===== src/rtl/ollar_pkg.sv =====
// Shared constants for the OLLAR memory-port arbiter: requester indices,
// FSM state encoding and watchdog counter width.
package ollar_pkg;

  localparam int NUM_REQ  = 3;
  localparam int REQ_LS   = 0;
  localparam int REQ_OPT  = 1;
  localparam int REQ_IF   = 2;
  localparam int WD_CNT_W = 8;

  typedef enum logic {
    IDLE   = 1'b0,
    ACCESS = 1'b1
  } arb_state_t;

endpackage


===== src/rtl/ollar_arb_prio.sv =====
// Fixed-priority encoder (ld/st > option fetch > instr fetch) producing a
// one-hot grant; a flush masks both fetch requesters for the cycle.
module ollar_arb_prio
  import ollar_pkg::*;
(
  input  logic [NUM_REQ-1:0] req,
  input  logic               flush,
  output logic [NUM_REQ-1:0] gnt
);

  logic [NUM_REQ-1:0] req_m;

  always_comb begin
    req_m          = req;
    req_m[REQ_OPT] = req[REQ_OPT] & ~flush;
    req_m[REQ_IF]  = req[REQ_IF] & ~flush;
    gnt            = '0;
    if (req_m[REQ_LS])
      gnt[REQ_LS] = 1'b1;
    else if (req_m[REQ_OPT])
      gnt[REQ_OPT] = 1'b1;
    else if (req_m[REQ_IF])
      gnt[REQ_IF] = 1'b1;
  end

endmodule


===== src/rtl/ollar_mem_arbiter.sv =====
// Single-port memory arbiter for the OLLAR pipeline requesters.
// Optional access watchdog enabled by defining OLLAR_ARB_WATCHDOG_EN.
//
// state  | meaning
// IDLE   | no access in flight; arbitrate pending requests
// ACCESS | access issued to memory; wait for mem_ready
module ollar_mem_arbiter
  import ollar_pkg::*;
#(
  parameter int AW      = 32,
  parameter int DW      = 32,
  parameter int TIMEOUT = 255
) (
  input  logic                  clock,
  input  logic                  Reset_n,
  input  logic [NUM_REQ-1:0]    req,
  input  logic                  we_ls,
  input  logic [NUM_REQ*AW-1:0] addr,
  input  logic [DW-1:0]         wdata_ls,
  input  logic                  flush,
  output logic [NUM_REQ-1:0]    gnt,
  output logic [NUM_REQ-1:0]    done,
  output logic [DW-1:0]         rdata,
  output logic                  busy,
  output logic                  mem_req,
  output logic                  mem_we,
  output logic [AW-1:0]         mem_addr,
  output logic [DW-1:0]         mem_wdata,
  input  logic [DW-1:0]         mem_rdata,
  input  logic                  mem_ready,
  output logic                  bus_err
);

  if (TIMEOUT < 1 || TIMEOUT > (1 << WD_CNT_W) - 1) begin : g_bad_timeout
    $error("ollar_mem_arbiter: TIMEOUT out of range for watchdog counter");
  end

  arb_state_t         state, state_nxt;
  logic [NUM_REQ-1:0] prio_gnt;
  logic [NUM_REQ-1:0] win, win_nxt;
  logic               flushed, flushed_nxt;
  logic [NUM_REQ-1:0] gnt_nxt, done_nxt;
  logic [DW-1:0]      rdata_nxt;
  logic               busy_nxt, mem_req_nxt, mem_we_nxt;
  logic [AW-1:0]      mem_addr_nxt, sel_addr;
  logic [DW-1:0]      mem_wdata_nxt;
  logic               flush_hit, finish;

  ollar_arb_prio u_prio (
    .req   (req),
    .flush (flush),
    .gnt   (prio_gnt)
  );

`ifdef OLLAR_ARB_WATCHDOG_EN
  localparam logic [WD_CNT_W-1:0] WD_LIMIT = WD_CNT_W'(TIMEOUT - 1);
  logic [WD_CNT_W-1:0] wd_cnt, wd_cnt_nxt;
  logic                bus_err_nxt;
`else
  assign bus_err = 1'b0;
`endif

  always_ff @(posedge clock or negedge Reset_n) begin
    if (!Reset_n) begin
      state     <= IDLE;
      win       <= '0;
      flushed   <= 1'b0;
      gnt       <= '0;
      done      <= '0;
      rdata     <= '0;
      busy      <= 1'b0;
      mem_req   <= 1'b0;
      mem_we    <= 1'b0;
      mem_addr  <= '0;
      mem_wdata <= '0;
`ifdef OLLAR_ARB_WATCHDOG_EN
      wd_cnt    <= '0;
      bus_err   <= 1'b0;
`endif
    end else begin
      state     <= state_nxt;
      win       <= win_nxt;
      flushed   <= flushed_nxt;
      gnt       <= gnt_nxt;
      done      <= done_nxt;
      rdata     <= rdata_nxt;
      busy      <= busy_nxt;
      mem_req   <= mem_req_nxt;
      mem_we    <= mem_we_nxt;
      mem_addr  <= mem_addr_nxt;
      mem_wdata <= mem_wdata_nxt;
`ifdef OLLAR_ARB_WATCHDOG_EN
      wd_cnt    <= wd_cnt_nxt;
      bus_err   <= bus_err_nxt;
`endif
    end
  end

  always_comb begin
    sel_addr = '0;
    for (int i = 0; i < NUM_REQ; i++)
      if (prio_gnt[i]) sel_addr = addr[i*AW +: AW];
  end

  always_comb begin
    state_nxt     = state;
    win_nxt       = win;
    flushed_nxt   = flushed;
    gnt_nxt       = '0;
    done_nxt      = '0;
    rdata_nxt     = '0;
    busy_nxt      = busy;
    mem_req_nxt   = mem_req;
    mem_we_nxt    = mem_we;
    mem_addr_nxt  = mem_addr;
    mem_wdata_nxt = mem_wdata;
    flush_hit     = 1'b0;
    finish        = 1'b0;
`ifdef OLLAR_ARB_WATCHDOG_EN
    wd_cnt_nxt    = wd_cnt;
    bus_err_nxt   = bus_err;
`endif
    unique case (state)
      IDLE: begin
        if (|prio_gnt) begin
          state_nxt     = ACCESS;
          win_nxt       = prio_gnt;
          flushed_nxt   = 1'b0;
          gnt_nxt       = prio_gnt;
          busy_nxt      = 1'b1;
          mem_req_nxt   = 1'b1;
          mem_we_nxt    = prio_gnt[REQ_LS] & we_ls;
          mem_addr_nxt  = sel_addr;
          mem_wdata_nxt = prio_gnt[REQ_LS] ? wdata_ls : '0;
`ifdef OLLAR_ARB_WATCHDOG_EN
          wd_cnt_nxt    = '0;
`endif
        end
      end
      ACCESS: begin
        // A flush seen at any point of a fetch access kills its result;
        // stores and loads from the ld/st port are never cancelled.
        flush_hit   = flushed | (flush & ~win[REQ_LS]);
        flushed_nxt = flush_hit;
        finish      = mem_ready;
`ifdef OLLAR_ARB_WATCHDOG_EN
        if (!mem_ready) begin
          if (wd_cnt == WD_LIMIT) begin
            finish      = 1'b1;
            bus_err_nxt = 1'b1;
          end else begin
            wd_cnt_nxt = wd_cnt + 1'b1;
          end
        end
`endif
        if (finish) begin
          state_nxt   = IDLE;
          busy_nxt    = 1'b0;
          mem_req_nxt = 1'b0;
          mem_we_nxt  = 1'b0;
          done_nxt    = flush_hit ? '0 : win;
          rdata_nxt   = (mem_ready && !mem_we && !flush_hit) ? mem_rdata : '0;
        end
      end
      default: state_nxt = IDLE;
    endcase
  end

endmodule


===== config.mk =====
export PLATFORM = ihp-sg13g2
export DESIGN_NAME = ollar_mem_arbiter
export DESIGN_NICKNAME = d
export VERILOG_FILES = /design/src/rtl/ollar_pkg.sv /design/src/rtl/ollar_arb_prio.sv /design/src/rtl/ollar_mem_arbiter.sv
export SDC_FILE = /design/constraint.sdc
export NUM_CORES = 1
export LEC_CHECK = 0
export ABC_CLOCK_PERIOD_IN_PS = 900
export BUFFER_PORTS_ARGS = -buffer_cell sg13g2_buf_2
export CAP_MARGIN = 40
export CORE_MARGIN = 24
export CORE_UTILIZATION = 35
export DETAILED_ROUTE_END_ITERATION = 16
export GPL_TIMING_DRIVEN = 0
export PLACE_DENSITY = 0.66
export SYNTH_ARGS = -nofsm -noshare
export SYNTH_HDL_FRONTEND = slang
export SYNTH_SLANG_ARGS = --single-unit

===== constraint.sdc =====
create_clock -name clock -period 0.9 [get_ports clock]
set_input_delay 0.18 -clock clock [delete_from_list [all_inputs] [get_ports clock]]
set_output_delay 0.18 -clock clock [all_outputs]
set_load 0.05 [all_outputs]

==> flow_summary.ini, run 1 <==
[timing]
maxSlewHeadroom = 0.897
max_freq_mhz = 1050
slew_viol_final = 0
rsz0062_at_grt = true
drv_fanout = 1
hold_ws_ns = 0.0335
finalSetupViolCount = 38
hold_violations = 0
period_share = 1.06
layout_setup_ws_ns = -0.0502
tightest_slew_ns = 0.259
finClkSkew_ns = 0.00949
min_period_ns = 0.950
fin_setup_tns_ns = -1.01

[setup_path]
worst_ep_arrival_time_ns = 1.13
critPathMaxFanout = 8
end_kind = flop
crit_chain = nand2_2, nor3_2, nor2b_2, buf_8, buf_8, buf_16, and2_1
worstPathRequired_ns = 1.08
cpMostUsedCell = buf_8
crit_type = flop to flop
crit_path_start_kind = flop
crit_buf_inv = 3
critPathTopFamily = simple AND/OR/NAND/NOR gates
slowest_stage = dfrbpq_2
crit_path_max_incr_delay_ns = 0.21

[status]
violations = fanout limit, setup timing
status = complete, but fails checks

[final_layout]
diodes = 0
final_layout_size_suffix_gt1_frac = 0.431
multiInputGateArea_sq_um = 2660
area_delta_synth_final_pct = 55.6
final.fill_count = 1322
ff_latch_area_sq_um = 5340
final_net_count = 999

[pwr]
seq_power_share = 0.470
intPower_mw = 13.0
power_frac_comb = 0.291
swShare = 0.270
leakage_nw = 804
p_per_area_nw_per_um2 = 1310
power.switching_mw = 4.81
irDropWorstVdd_mv = 13.8
clockPowerShare = 0.239

[routing]
drt_first_pass_iters = 4
antenna_left = 0
wl_metal2_um = 13600
drtIter0Drc = 169
wl_metal4_um = 381
drc = 0
metal3_wirelength_um = 13400
vias_per_cell = 5.41
wl_per_cell_um = 32.5
routed_wl_um = 27400
via_count = 4562

[clock_network]
max-clock-path-buffers = 2
clockRootBuffer = buf_8
clk_pin_slew_worst_paths_ns = 0.03
clock-sinks = 109
insertion_delay_ns = 0.30
numCtsBuffers = 17
cts_tree = built
htreeDepth = 4

[die]
io_pins = 274
rows = 41
initial_core_util = 0.357
die-area_sq_um = 42400
taps = 0
die_x_um = 206
core-area_sq_um = 24500
die_h_um = 206

[run]
drv_cap = 0

[synth]
ys_seq_area_frac = 0.611
synthesis.nets = 629
yosys.area.top_type_share = 0.611
syn_area_per_cell_sq_um = 18.9
yosys_warnings = 1
syn-instance-count = 461
synth-seq-cells = 109
yosys.cell_types.count = 29
synthTopCellsByArea = dfrbpq_1 (61%), o21ai_1 (6.9%), mux2_1 (6.6%)
yosysTopAreaCell = dfrbpq_1
synth_area_sq_um = 8730

[global_routing]
grt_pass1_vias = 4796
antenna_found_initial = 0
grt_overflow = 0
grt_start_max_net_pins = 17
grt_usage = 0.0819
grt_pass1_wl_um = 37600

[min_path]
hold_class = input port to flop

[placement]
hpwl_um = 22100
gp_congestion = 0.628
io_buffers = 271
==> flip-flops by register name, indices dropped and copies added, names as in the netlist, 3 cells and up <==
register	flops
done	3
gnt	3
mem_addr	32
mem_wdata	32
rdata	32
win	3
==> layer usage <==
metal   vias up  part of all wire  track usage
Metal5        -                 0            0
Metal4        0             0.014            0
Metal3       97              0.49        0.146
Metal2     2120              0.50        0.186
Metal1     2345                 -            -
==> final cells by class <==
class	instances	area share
Sequential cell	109	0.393
Timing Repair Buffer	352	0.280
Multi-Input combinational cell	251	0.196
Clock buffer	29	0.0616
Buffer	31	0.0407
Inverter	68	0.0272
Clock inverter	3	0.00120
Tie cell	1	0.000534
==> kinds of logic (layout without fill, tap and decap cells) <==
family                 Yosys count  after routing  synth area share
and+or+nand+nor                114            114             0.115
other                            1              1          0.000831
DFF                            109            109             0.611
buffers and inverters          100            483            0.0881
muxes                           32             32            0.0665
AOI/OAI and AO/OA              105            105             0.118
==> worst reg2reg max path: stages (launching register included) <==
cell,delay [ns]
dfrbpq_2,0.21
nand2_2,0.07
nor3_2,0.08
nor2b_2,0.14
buf_8,0.10
buf_8,0.08
buf_16,0.07
and2_1,0.09
==> power groups by stage <==
stage	Clock [mW]	Combinational (mW)	Sequential (mW)
after detailed placement	0	4.41	8.40
after CTS	4.31	5.00	8.36
final	4.25	5.19	8.37
after floorplan	0	1.13	10.0
after global placement	0	4.28	8.39
after global routing	4.51	5.45	8.45
==> cells in the mapped netlist (all sizes together) <==
cell	n
a21o	4
a21oi	2
a22oi	33
and2	34
buf	32
dfrbpq	109
inv	68
mux2	32
nand2	33
nand2b	1
nand3b	1
nor2	2
nor2b	36
nor3	2
nor4	2
o21ai	66
or2	2
or3	1
tielo	1
==> placed cells by master (no fill, tap or decap) <==
cell / netlist / layout
a21o_1: 4 / 4
a21oi_1: 1 / 1
a21oi_2: 1 / 1
a22oi_1: 33 / 33
and2_1: 34 / 34
buf_1: 10 / 56
buf_16: 1 / 30
buf_2: 11 / 281
buf_4: 6 / 12
buf_8: 4 / 22
dfrbpq_1: 109 / 107
dfrbpq_2: 0 / 2
dlygate4sd3_1: 0 / 11
inv_1: 68 / 71
mux2_1: 32 / 32
nand2_1: 32 / 23
nand2_2: 1 / 10
nand2b_1: 1 / 1
nand3b_1: 1 / 1
nor2_1: 1 / 1
nor2_2: 1 / 1
nor2b_1: 34 / 34
nor2b_2: 2 / 2
nor3_1: 1 / 1
nor3_2: 1 / 1
nor4_1: 2 / 1
nor4_2: 0 / 1
o21ai_1: 66 / 66
or2_1: 1 / 1
or2_2: 1 / 1
or3_1: 1 / 1
tielo: 1 / 1
==> through the flow <==
stage / utilization / setup WS, ns / instances / area (sq um) / power, mW
after global routing: 0.555 / -0.0908 / 844 / 13600 / 18.4
final: 0.555 / -0.0502 / 844 / 13600 / 17.8
after global placement: 0.457 / -0.871 / 732 / 11200 / 12.7
after detailed placement: 0.471 / -0.704 / 779 / 11500 / 12.8
after floorplan: - / -0.0214 / 461 / 8740 / 11.2
after CTS: 0.539 / -0.145 / 832 / 13200 / 17.7
==> worst paths after layout <==
kind | startpoint | end | slack, ns | cells past startpoint
max | state | rdata[9] | -0.05 | 7
min | mem_rdata[20] | rdata[20] | 0.03 | 2
max reg2reg | state | rdata[9] | -0.05 | 7
min reg2reg | win[2] | done[2] | 0.28 | 1
max in group asynchronous | Reset_n | rdata[18] | 0.13 | 4
min in group asynchronous | Reset_n | mem_wdata[30] | 0.25 | 2
==> repair_timing <==
| item | 4_1_cts | 5_1_grt |
|---|---|---|
| resized for setup | 90 | 27 |
| hold buffers | 0 | 11 |
| endpoints found under the hold margin | 0 | 11 |
| pin swaps | 30 | 10 |
| setup endpoints to repair | 103 | 120 |
| setup buffers | 23 | 6 |
(Power assumes the default switching activity.)
==> run 2: changes to the inputs <==
--- a/config.mk
+++ b/config.mk
@@ -12,7 +12,7 @@
 export CORE_UTILIZATION = 35
 export DETAILED_ROUTE_END_ITERATION = 16
 export GPL_TIMING_DRIVEN = 0
-export PLACE_DENSITY = 0.66
+export PLACE_DENSITY = 0.75
 export SYNTH_ARGS = -nofsm -noshare
 export SYNTH_HDL_FRONTEND = slang
 export SYNTH_SLANG_ARGS = --single-unit
==> flow_summary.ini, run 2 (same netlist as run 1, synthesis figures left out) <==
[status]
status = complete, but fails checks
violations = fanout limit, setup timing

[pwr]
power_frac_comb = 0.298
seq_power_share = 0.465
leakage_nw = 791
power.switching_mw = 4.85
clockPowerShare = 0.237
swShare = 0.269
report.power.total_mw = 18.0
p_per_area_nw_per_um2 = 1290
irDropWorstVdd_mv = 18.7
intPower_mw = 13.2

[timing]
finClkSkew_ns = 0.0197
slew_viol_final = 0
tightest_slew_ns = 0.250
layout_setup_ws_ns = -0.0222
period_share = 1.02
min_period_ns = 0.922
rsz0062_at_grt = true
max_freq_mhz = 1080
finalSetupViolCount = 40
hold_violations = 0
drv_fanout = 1
maxSlewHeadroom = 0.900

[clock_network]
clockRootBuffer = buf_8
clk_pin_slew_worst_paths_ns = 0.03
cts_tree = built
numCtsBuffers = 17
clock-sinks = 109
htreeDepth = 4
max-clock-path-buffers = 2
insertion_delay_ns = 0.31

[setup_path]
crit_type = flop to flop
crit_cells = 7
critPathTopFamily = simple AND/OR/NAND/NOR gates
end_kind = flop
crit_path_max_incr_delay_ns = 0.20
reg2reg_depth = 7
worstPathRequired_ns = 1.09
rrSetupSlack_ns = -0.02
critPathMaxFanout = 8
cp-endpoint = rdata[29]
r2r_start = state
crit_chain = nand2_2, nor3_2, nor2b_2, buf_8, buf_16, buf_16, and2_1
slowest_stage = dfrbpq_2
crit_buf_inv = 3
crit-reg2reg-capture = rdata[29]
critPathLaunch = state
crit_path_start_kind = flop
worst_ep_arrival_time_ns = 1.11
cpMostUsedCell = buf_16

[routing]
drc = 0
vias_per_cell = 5.25
wl_metal4_um = 559
metal3_wirelength_um = 11900
via_count = 4552
drtIter0Drc = 218
antenna_left = 0
drt_first_pass_iters = 4
wl_per_cell_um = 32.2
wl_metal2_um = 15500
routed_wl_um = 27900

[final_layout]
layout_commonest_cell = buf_2
final_net_count = 1022
final_cell_mix = buf_2 (270), dfrbpq_1 (106), inv_1 (71)
reg.largest.list = mem_addr x32, mem_wdata x32, rdata x32
area_delta_synth_final_pct = 60.3
final_layout_size_suffix_gt1_frac = 0.412
diodes = 0
final.fill_count = 1285

[placement]
io_buffers = 271
hpwl_um = 21500
gp_congestion = 0.612
pre_cts_slack_ns = -0.685

[die]
die-area_sq_um = 42400
taps = 0
initial_core_util = 0.357
die_h_um = 206
io_pins = 274
die_x_um = 206
core-area_sq_um = 24500
rows = 41

[global_routing]
grt_overflow = 0
grt_start_max_net_pins = 17
antenna_found_initial = 0
grt_pass1_vias = 4607
grt_usage = 0.0814
grt_pass1_wl_um = 37100

[min_path]
holdPathStages = 2
hold_class = input port to flop

[run]
drv_cap = 0
==> run 2: layer usage <==
| layer | up-vias | track usage | share of wire |
|---|---|---|---|
| Metal3 | 97 | 0.129 | 0.42 |
| Metal4 | 0 | 0 | 0.020 |
| Metal2 | 2060 | 0.204 | 0.56 |
| Metal5 | - | 0 | 0 |
| Metal1 | 2395 | - | - |
==> run 2: cell type report <==
class                           count  area (sq um)  share of cell area
Clock inverter                      3          16.3             0.00117
Inverter                           68           370              0.0264
Sequential cell                   109          5350               0.382
Clock buffer                       29           836              0.0598
Tie cell                            1          7.26            0.000518
Timing Repair Buffer              375          4160               0.297
Multi-Input combinational cell    251          2650               0.189
Buffer                             31           608              0.0434
==> run 2: worst min path at each step <==
stage | start | end | slack, ns
after global routing | mem_rdata[5] | rdata[5] | 0.002
after CTS | mem_rdata[14] | rdata[14] | 0.0001
after floorplan | flush | gnt[1] | 0.25
after global placement | win[1] | done[1] | 0.27
final | mem_rdata[5] | rdata[5] | 0.03
after detailed placement | flushed | done[0] | 0.27
==> run 2: power groups by stage <==
stage               Clock [mW]  Combinational (mW)  Sequential, mW
floorplan                    0                1.13            10.0
global placement             0                4.26            8.38
detailed placement           0                4.42            8.38
CTS                       4.31                4.98            8.35
global route              4.50                5.66            8.46
finish                    4.27                5.37            8.37
==> run 2: stage by stage <==
| step | TNS, ns | area, sq um | hold slack (ns) | cells | util |
|---|---|---|---|---|---|
| 6_report | -0.291 | 14000 | 0.0287 | 867 | 0.572 |
| 3_5_place_dp | -47.79 | 11500 | 0.268 | 780 | 0.472 |
| 2_1_floorplan | -0.643 | 8740 | 0.248 | 461 | - |
| 4_1_cts | -0.833 | 13200 | 0.000108 | 843 | 0.541 |
| 3_3_place_gp | -110.02 | 11200 | 0.266 | 732 | 0.457 |
| 5_1_grt | -1.79 | 14000 | 0.00215 | 867 | 0.572 |
==> run 2: timing repair <==
| item | 4_1_cts | 5_1_grt |
|---|---|---|
| setup buffers | 28 | 3 |
| pin swaps | 31 | 4 |
| endpoints found under the hold margin | 5 | 24 |
| setup endpoints to repair | 103 | 90 |
| hold buffers | 5 | 24 |
| gates resized for setup | 73 | 47 |
==> run 3: changes to the inputs <==
--- a/config.mk
+++ b/config.mk
@@ -5,14 +5,15 @@
 export SDC_FILE = /design/constraint.sdc
 export NUM_CORES = 1
 export LEC_CHECK = 0
+export ABC_AREA = 1
 export ABC_CLOCK_PERIOD_IN_PS = 900
 export BUFFER_PORTS_ARGS = -buffer_cell sg13g2_buf_2
 export CAP_MARGIN = 40
 export CORE_MARGIN = 24
-export CORE_UTILIZATION = 35
+export CORE_UTILIZATION = 42
 export DETAILED_ROUTE_END_ITERATION = 16
 export GPL_TIMING_DRIVEN = 0
-export PLACE_DENSITY = 0.75
+export PLACE_DENSITY = 0.87
 export SYNTH_ARGS = -nofsm -noshare
 export SYNTH_HDL_FRONTEND = slang
 export SYNTH_SLANG_ARGS = --single-unit
==> flow_summary.ini, run 3 <==
[routing]
drc = 0
drtIter0Drc = 268
antenna_left = 0
drt_first_pass_iters = 4
vias_per_cell = 5.22
routed_wl_um = 26000
via_count = 4738
wl_per_cell_um = 28.6

[timing]
hold_violations = 0
fin_setup_tns_ns = -0.487
slew_viol_final = 0
tightest_slew_ns = 0.235
period_share = 1.05
layout_setup_ws_ns = -0.0490
rsz0062_at_grt = true
finalSetupViolCount = 29
drv_fanout = 1
finClkSkew_ns = 0.00899
maxSlewHeadroom = 0.906
max_freq_mhz = 1050
min_period_ns = 0.949

[global_routing]
grt_start_max_net_pins = 17
grt_overflow = 0
antenna_found_initial = 0
grt_usage = 0.0901
grt_pass1_vias = 4780
grt_pass1_wl_um = 36300

[clock_network]
max-clock-path-buffers = 2
insertion_delay_ns = 0.30
cts_tree = built
clock-sinks = 109
clockRootBuffer = buf_8
clk_pin_slew_worst_paths_ns = 0.03
htreeDepth = 4
numCtsBuffers = 17

[synth]
synthTopCellsByArea = dfrbpq_1 (62%), nand2_1 (17%), nand3_1 (6.8%)
synthesis.nets = 701
yosys.area.top_type_share = 0.616
yosys_warnings = 1
synth.most_common_cell = nand2_1
synth_commonest_cells = nand2_1 (203), dfrbpq_1 (109), nand3_1 (65), inv_1 (39)
ys_seq_area_frac = 0.616
yosysTopAreaCell = dfrbpq_1
synth-seq-cells = 109
synth_flop_cell = dfrbpq_1
syn-instance-count = 533
yosys.cell_types.count = 19
synth_area_sq_um = 8670
syn_area_per_cell_sq_um = 16.3

[die]
die_x_um = 192
core-area_sq_um = 20100
die-area_sq_um = 36700
io_pins = 274
rows = 37
taps = 0
die_h_um = 192
initial_core_util = 0.432

[setup_path]
r2r_start = state
cp-endpoint = rdata[6]
crit_type = flop to flop
worstPathRequired_ns = 1.07
critPathLaunch = state
rrSetupSlack_ns = -0.05
end_kind = flop
critPathMaxFanout = 8
crit-reg2reg-capture = rdata[6]
reg2reg_depth = 6
crit_path_start_kind = flop
worst_ep_arrival_time_ns = 1.12

[pwr]
clockPowerShare = 0.243
seq_power_share = 0.495
intPower_mw = 12.1
power_frac_comb = 0.262
leakage_nw = 539
p_per_area_nw_per_um2 = 1270
irDropWorstVdd_mv = 27.4
swShare = 0.271
power.switching_mw = 4.49

[final_layout]
reg.largest.list = mem_addr x32, mem_wdata x32, rdata x32
final_net_count = 1075
final_util = 0.653
layout_commonest_cell = buf_2
diodes = 0
fin_area_sq_um = 13100
area_delta_synth_final_pct = 51.2
final_layout_size_suffix_gt1_frac = 0.407
final_cell_mix = buf_2 (295), nand2_1 (187), dfrbpq_1 (107)

[min_path]
hold_class = input port to flop

[placement]
hpwl_um = 21200
gp_congestion = 0.605
placed_area_sq_um = 11600
io_buffers = 271

[status]
status = complete, but fails checks
violations = fanout limit, setup timing

[run]
drv_cap = 0
## run 3: cell count changes in the layout (fill, tap and decap cells not counted), moves of 24 or more
cell           previous run  this run
nand3_1                   0        65
nand2_1                  32       187
mux2_1                   32         0
buf_2                   270       295
a22oi_1                  33         0
and2_1                   34         1
o21ai_1                  66        34
inv_1                    71        40
dlygate4sd3_1            29         5
## run 3: worst min-delay path by stage
stage | cells past startpoint | startpoint | to
3_3_place_gp | 1 | flushed | done[0]
6_report | 2 | mem_rdata[27] | rdata[27]
4_1_cts | 2 | mem_rdata[17] | rdata[17]
3_5_place_dp | 1 | flushed | done[0]
2_1_floorplan | 1 | flushed | done[0]
5_1_grt | 2 | mem_rdata[31] | rdata[31]
## run 3: worst max-delay path: stages, from the launching register on
cell      delay, ns
dfrbpq_2       0.22
nand2_2        0.07
nor3_2         0.14
nand2b_2       0.14
buf_2          0.12
buf_8          0.08
nor2b_1        0.06
## run 3: layout make-up
class	count	area, sq um
plain buffers	31	428
clock buffers	17	749
clock inverters	3	16.3
fillers	1014	6960
inverters	40	230
multi-input cells	350	2920
flip-flops and latches	109	5340
tie cells	1	7.26
repair buffers	357	3420
## run 3: metal layers
metal,wire length [um],vias to the layer above,global-route usage
Metal1,-,2504,-
Metal2,14400,2130,0.227
Metal3,11000,102,0.139
Metal4,674,2,0.00378
Metal5,9,-,0
## run 3: cells by family after synthesis
family | count (synthesis) | share of synthesized area
flip-flops | 109 | 0.616
buffers and inverters | 73 | 0.0594
AO/OA/AOI/OAI | 36 | 0.0377
AND/OR/NAND/NOR | 314 | 0.286
other | 1 | 0.000837
## run 3: repair_timing
item / in CTS / in global routing
setup buffers: 22 / 18
setup endpoints to repair: 96 / 89
pin swaps: 6 / 4
gates resized for setup: 41 / 39
hold buffers: 0 / 5
endpoints found under the hold margin: 0 / 5
## run 3: power groups by stage
stage               Sequential [mW]  Clock (mW)  Combinational [mW]
finish                         8.22        4.04                4.34
floorplan                      9.77           0               0.928
detailed placement             8.25           0                3.98
global placement               8.24           0                3.84
global route                   8.29        4.27                4.62
CTS                            8.21        4.12                4.17
## run 3: through the flow
stage / worst slack [ns] / cells / hold WS, ns / total power [mW]
2_1_floorplan: -0.0201 / 533 / 0.249 / 10.7
3_3_place_gp: -0.845 / 804 / 0.257 / 12.1
3_5_place_dp: -0.750 / 852 / 0.257 / 12.2
4_1_cts: -0.0440 / 892 / 0.0135 / 16.5
5_1_grt: -0.0898 / 908 / 0.000323 / 17.2
6_report: -0.0490 / 908 / 0.0340 / 16.6
